## config.mk

```make
export PLATFORM = asap7
export DESIGN_NAME = imem_boot_loader
export DESIGN_NICKNAME = d
export VERILOG_FILES = /design/src/rtl/imem_boot_loader_pkg.sv /design/src/rtl/imem_boot_loader_packer.sv /design/src/rtl/imem_boot_loader.sv
export SDC_FILE = /design/constraint.sdc
export NUM_CORES = 1
export LEC_CHECK = 0
export ABC_AREA = 1
export BUFFER_PORTS_ARGS = -buffer_cell BUFx2_ASAP7_75t_R
export CORE_MARGIN = 1
export CORE_UTILIZATION = 42
export CORNER = WC
export DETAILED_ROUTE_END_ITERATION = 8
export GPL_ROUTABILITY_DRIVEN = 0
export PLACE_DENSITY = 0.6
export SETUP_SLACK_MARGIN = 50.0
export SLEW_MARGIN = 20
export SYNTH_ARGS = -nofsm -noshare
export SYNTH_HDL_FRONTEND = slang
export SYNTH_SLANG_ARGS = --single-unit
```

## constraint.sdc

```tcl
# times in ps, capacitances in fF
create_clock -name clk -period 500 [get_ports clk]
set_clock_uncertainty 15 [all_clocks]
set_input_delay 50 -clock clk [delete_from_list [all_inputs] [get_ports clk]]
set_output_delay 50 -clock clk [all_outputs]
set_load 3 [all_outputs]
```

## src/rtl/imem_boot_loader_pkg.sv

```systemverilog
// Shared types and constants for the instruction-memory boot loader.
// Imported by the byte packer and the loader top.
package boot_pkg;

    typedef enum logic [2:0] {
        HDR  = 3'd0,
        LOAD = 3'd1,
        CSUM = 3'd2,
        DONE = 3'd3,
        ERR  = 3'd4
    } boot_state_e;

    localparam int          BYTES_PER_WORD    = 4;
    localparam logic [31:0] DEFAULT_BASE_ADDR = 32'h0000_0000;

endpackage

```

## src/rtl/imem_boot_loader_packer.sv

```systemverilog
// Packs accepted bytes little-endian into 32-bit words; word_vld pulses with the 4th byte.
// Latency 0 (word is combinational on the 4th byte); no backpressure of its own, upstream gates byte_vld.
module byte_word_packer
    import boot_pkg::*;
(
    input  logic        clk,
    input  logic        rst,
    input  logic        byte_vld,
    input  logic [7:0]  byte_dat,
    output logic        word_vld,
    output logic [31:0] word_dat
);

    logic [1:0]  cnt_q, cnt_d;
    logic [23:0] sh_q, sh_d;

    always_comb begin
        cnt_d = cnt_q;
        sh_d  = sh_q;
        if (byte_vld) begin
            cnt_d = cnt_q + 2'd1;
            // Shift right so the first byte of a word lands in the low lane.
            sh_d  = {byte_dat, sh_q[23:8]};
        end
    end

    always_ff @(posedge clk) begin
        if (rst) begin
            cnt_q <= 2'd0;
            sh_q  <= 24'd0;
        end else begin
            cnt_q <= cnt_d;
            sh_q  <= sh_d;
        end
    end

    assign word_vld = byte_vld && (cnt_q == 2'(BYTES_PER_WORD - 1));
    assign word_dat = {byte_dat, sh_q};

endmodule

```

## src/rtl/imem_boot_loader.sv

```systemverilog
// Streams a length-prefixed, checksummed program image into instruction memory, then releases core reset.
// Latency: 1 cycle from a word's 4th byte to im_we / status update; in_ready drops once DONE or ERR is reached.
module imem_boot_loader
    import boot_pkg::*;
#(
    parameter int          DEPTH_WORDS = 256,
    parameter logic [31:0] BASE_ADDR   = DEFAULT_BASE_ADDR
) (
    input  logic        clk,
    input  logic        rst,
    input  logic        in_valid,
    input  logic [7:0]  in_data,
    output logic        in_ready,
    output logic        im_we,
    output logic [31:0] im_addr,
    output logic [31:0] im_wdata,
    output logic        core_rst,
    output logic        load_done,
    output logic        load_err
);

    localparam int IDXW = $clog2(DEPTH_WORDS) + 1;
    localparam logic [IDXW-1:0] IDX_ONE = IDXW'(1);

    boot_state_e     state_q, state_d;
    logic [IDXW-1:0] idx_q, idx_d;
    logic [31:0]     n_q, n_d;
    logic [31:0]     acc_q, acc_d;
    logic [31:0]     addr_q, addr_d;
    logic [31:0]     wdata_q, wdata_d;
    logic            we_q, we_d;
    logic            done_q, done_d;
    logic            err_q, err_d;
    logic            rdy_q, rdy_d;

    logic        word_vld;
    logic [31:0] word_dat;

    byte_word_packer u_packer (
        .clk      (clk),
        .rst      (rst),
        .byte_vld (in_valid && rdy_q),
        .byte_dat (in_data),
        .word_vld (word_vld),
        .word_dat (word_dat)
    );

    always_comb begin
        state_d = state_q;
        idx_d   = idx_q;
        n_d     = n_q;
        acc_d   = acc_q;
        addr_d  = addr_q;
        wdata_d = wdata_q;
        we_d    = 1'b0;
        done_d  = done_q;
        err_d   = err_q;
        case (state_q)
            HDR: if (word_vld) begin
                n_d = word_dat;
                // Full 32-bit compare so huge lengths are rejected rather than wrapped.
                if (word_dat > 32'(DEPTH_WORDS)) begin
                    state_d = ERR;
                    err_d   = 1'b1;
                end else if (word_dat == 32'd0) begin
                    state_d = CSUM;
                end else begin
                    state_d = LOAD;
                end
            end
            LOAD: if (word_vld) begin
                we_d    = 1'b1;
                wdata_d = word_dat;
                addr_d  = BASE_ADDR + (32'(idx_q) << 2);
                acc_d   = acc_q + word_dat;
                idx_d   = idx_q + IDX_ONE;
                if (32'(idx_q) + 32'd1 == n_q) state_d = CSUM;
            end
            CSUM: if (word_vld) begin
                if (word_dat == acc_q) begin
                    state_d = DONE;
                    done_d  = 1'b1;
                end else begin
                    state_d = ERR;
                    err_d   = 1'b1;
                end
            end
            default: ;
        endcase
        rdy_d = (state_d == HDR) || (state_d == LOAD) || (state_d == CSUM);
    end

    always_ff @(posedge clk) begin
        if (rst) begin
            state_q <= HDR;
            idx_q   <= '0;
            n_q     <= 32'd0;
            acc_q   <= 32'd0;
            addr_q  <= BASE_ADDR;
            wdata_q <= 32'd0;
            we_q    <= 1'b0;
            done_q  <= 1'b0;
            err_q   <= 1'b0;
            rdy_q   <= 1'b0;
        end else begin
            state_q <= state_d;
            idx_q   <= idx_d;
            n_q     <= n_d;
            acc_q   <= acc_d;
            addr_q  <= addr_d;
            wdata_q <= wdata_d;
            we_q    <= we_d;
            done_q  <= done_d;
            err_q   <= err_d;
            rdy_q   <= rdy_d;
        end
    end

    assign in_ready  = rdy_q;
    assign im_we     = we_q;
    assign im_addr   = addr_q;
    assign im_wdata  = wdata_q;
    assign core_rst  = ~done_q;
    assign load_done = done_q;
    assign load_err  = err_q;

endmodule

```

==> impl_results.md <==
- Fraction of power spent switching nets: 23.91%
- Clock sink count: 147
- RSZ-0062 raised after global routing: true
- Count of unique library cells instantiated by Yosys: 40
- Area occupied by registers: 42.87 µm²
- Count of vias placed by the detailed router: 9045
- Average detailed-routed wire length per instance: 2.117 µm
- Net count of the finished layout: 1218
- Path type of the worst min-delay path: input pin to flip-flop
- Gr ovfl total: 0
- Worst-case clock buffer depth: 2
- Fraction of power consumed by the clock network: 42.5%
- Post-route DRC: 0
- Combinational power share: 11.1%
- H-Tree Depth: 4
- Cell at the slowest stage of the critical path: DFFHQNx1_ASAP7_75t_R
- Critical path launch point type: flip-flop
- Number of pins with negative max-slew slack in the final report: 0
- Site row count: 64
- Number of buffers created by CTS: 17
- Fraction of registers with async set/reset: 0%
- Vias per std cell: 6.715
- Core occupancy in the finished layout: 49.02%
- Share of the cycle needed by the critical path after routing: 97.17%
- Worst Setup Slack post-DPL: 6.774 ps
- Fraction of synthesized cell area taken by the top area cell type: 33.79%
- Areal power density over the cells: 4146 nW/µm²
- Int Power: 0.4610 mW
- Final-report setup violation count: 0
- Detailed placer's ending HPWL: 2.088 mm
- Quantity of I/O buffers inserted on ports: 56
- Area Overhead vs Synth: 15.74%
- Cells taking the most area after synthesis: DFFHQNx1_ASAP7_75t_R (34%), OA21x2_ASAP7_75t_R (14%), AOI21x1_ASAP7_75t_R (7.2%)
- Post-Syn Area: 126.9 µm²
- Critical setup path kind: flip-flop to flip-flop
- Maximum fanout encountered on the critical timing path: 4
- Sequential share of the synthesized area: 33.79%
- Total die area: 375.5 µm²
- Number of DRC violations after detailed-routing iteration 0: 161
- Clk slew on worst S/H paths: 23 ps
- Switching Power: 0.1456 mW
- Via count of the first global-routing pass: 8252
- Die outline height: 19.38 µm
- Sum of negative setup slack: 0 ps
- Area of the placeable core: 299.5 µm²
- TritonCTS clock tree: built
- Mean instance size in the synthesized netlist: 0.1211 µm²
- Top Ports: 80
- Total Wirelength: 2.852 mm
- Yosys warning count: 1
- Die Span X: 19.38 µm
- Outcome: finished, final reports clean
- Critical Path Sink Type: flip-flop
- Achievable Freq: 2.058 GHz
- Number of placed instances, taps included: 1264
- Library cell with the largest summed area after synthesis: DFFHQNx1_ASAP7_75t_R
- Worst EP arrival: 574 ps
- Minimum period implied by the final worst setup slack: 485.8 ps
- Drt pass-1 iters: 3
- Share of post-route cells with drive strength above 1: 45.04%
- Rel. slew slack: 38.04%
- Most used standard cell by instance count after synthesis: OA21x2_ASAP7_75t_R
- Area of the multi-input gates: 71.05 µm²
- VDD IR-drop max: 0.001945 V
- Total leakage power: 2179 nW
- Synth Instances: 1048
- Total Power: 0.6087 mW
- GRT Overall Usage: 9.343%
- Max-cap violations: 0
- Count of endpoints failing hold in the final timing report: 0
- Share of power burned in registers: 46.4%
- Clk root buf: BUFx4_ASAP7_75t_R
- Latest clock arrival within the worst-skew pair: 126 ps
- Global-route wire length before repair: 4.339 mm
- Number of synthesized register bits: 147
- Leading register cell type out of synthesis: DFFHQNx1_ASAP7_75t_R
- Starting density of the core: 42.35%
- Worst path cell trace: XOR2x2, INVx2, NOR2x1, INVx1, NOR2x1, INVx1, OAI21x1, AOI21x1, BUFx2, BUFx3, XOR2x2, OA21x2
- Most common library cells after synthesis: OA21x2_ASAP7_75t_R (173), INVx1_ASAP7_75t_R (164), DFFHQNx1_ASAP7_75t_R (147)
- Filler Cell Count: 1610
- Non-filler instance count after layout: 1347
- Pin count of the biggest net entering global routing: 49
- ANT nets after route: 0
- Top delay family on crit path: XOR/XNOR gates
- Count of inserted antenna diode cells: 0
- Largest stage delay on the critical path: 96 ps
- Final setup margin: 14.15 ps
- Critical Path RT: 588 ps
- WP buf/inv: 5
- Transition time at the pin with the least slew margin: 198.3 ps
==> worst reg2reg max path: stages, from the launching register on <==
cell	delay [ps]
DFFHQNx1_ASAP7_75t_R	96
XOR2x2_ASAP7_75t_R	73
INVx2_ASAP7_75t_R	18
NOR2x1_ASAP7_75t_R	16
INVx1_ASAP7_75t_R	19
NOR2x1_ASAP7_75t_R	20
INVx1_ASAP7_75t_R	17
OAI21x1_ASAP7_75t_R	26
AOI21x1_ASAP7_75t_R	28
BUFx2_ASAP7_75t_R	36
BUFx3_ASAP7_75t_R	26
XOR2x2_ASAP7_75t_R	47
OA21x2_ASAP7_75t_R	29
==> path summary, 6_finish.rpt <==
check                                startpoint                        endpoint  slack (ps)  cells after the start
hold / removal                         in_valid  u_packer.cnt_q[0]$_SDFFE_PP0P_           9                      6
setup / recovery  u_packer.sh_q[7]$_SDFFE_PP0P_          acc_q[14]$_SDFFE_PP0P_          14                     12
setup reg to reg  u_packer.sh_q[7]$_SDFFE_PP0P_          acc_q[14]$_SDFFE_PP0P_          14                     12
hold reg to reg            n_q[19]$_SDFFE_PP0P_            n_q[19]$_SDFFE_PP0P_          63                      1
==> power groups by stage <==
stage / Sequential (mW) / Combinational, mW / Clock (mW)
finish: 0.283 / 0.0673 / 0.259
global route: 0.282 / 0.0705 / 0.271
CTS: 0.282 / 0.0670 / 0.261
detailed placement: 0.292 / 0.0635 / 0
global placement: 0.292 / 0.0636 / 0
floorplan: 0.292 / 0.0495 / 0
==> layout by cell type, fill, tap and decap left out, types with 20 or more instances in the layout <==
| master | instances |
|---|---|
| OA21x2_ASAP7_75t_R | 173 |
| BUFx2_ASAP7_75t_R | 165 |
| INVx1_ASAP7_75t_R | 161 |
| DFFHQNx1_ASAP7_75t_R | 147 |
| AO21x1_ASAP7_75t_R | 85 |
| AOI21x1_ASAP7_75t_R | 78 |
| NOR2x1_ASAP7_75t_R | 63 |
| XOR2x2_ASAP7_75t_R | 42 |
| AND2x2_ASAP7_75t_R | 36 |
| NAND2x1_ASAP7_75t_R | 32 |
| OAI21x1_ASAP7_75t_R | 31 |
| TIELOx1_ASAP7_75t_R | 23 |
| BUFx10_ASAP7_75t_R | 22 |
| XNOR2x2_ASAP7_75t_R | 20 |
==> routing by layer <==
metal	global-route usage, %	share of wire [%]	up-vias	routed length [µm]
M7	0	0	-	0
M6	0	0	0	0
M5	1.801	2.1	0	59
M4	2.104	7.6	67	217
M3	17.94	46	362	1324
M2	23.69	44	4947	1250
M1	-	-	3669	-
==> registers in the layout, summed over array words and instances (netlist names) <==
register	cells
load_err	1
acc_q	32
in_ready	1
state_q	3
im_we	1
im_wdata	32
u_packer.cnt_q	2
load_done	1
u_packer.sh_q	24
n_q	32
idx_q	9
im_addr	9
==> logic make-up after synthesis <==
family / after synthesis / synth area share, %
AO/OA/AOI/OAI: 385 / 31.64
adder cells (fa/ha/maj): 6 / 0.6781
buffers and inverters: 247 / 10.61
XOR/XNOR: 64 / 8.114
other: 1 / 0.03448
AND/OR/NAND/NOR: 198 / 15.14
flip-flops: 147 / 33.79
==> through the flow <==
step / instance area (µm²) / hold slack (ps)
finish: 146.8 / 8.922
global route: 146.8 / 4.217
CTS: 145.9 / 3.353
detailed placement: 137.1 / 62.26
global placement: 137.1 / 60.64
floorplan: 128.2 / 48.22
==> area by class of cell <==
class                      instances  share of cell area, %
clock buffer                      26                  3.217
clock inverter                     6                 0.2979
inverter                         169                  5.193
multi-input combinational        653                  48.39
sequential                       147                  29.19
tap                              128                  2.542
tie                               23                 0.6851
timing repair buffer             194                  10.43
timing repair inverter             1                0.05958
==> what timing repair did <==
| action | in CTS | in global routing |
|---|---|---|
| cloned | 1 | 1 |
| gates resized for setup | 17 | 10 |
| endpoints found under the hold margin | 18 | 0 |
| setup buffers | 31 | 8 |
| endpoints found under the setup margin | 68 | 76 |
| hold buffers | 10 | 0 |
| pin swaps | 32 | 29 |
Note: power is estimated with default switching activity, not from simulation.
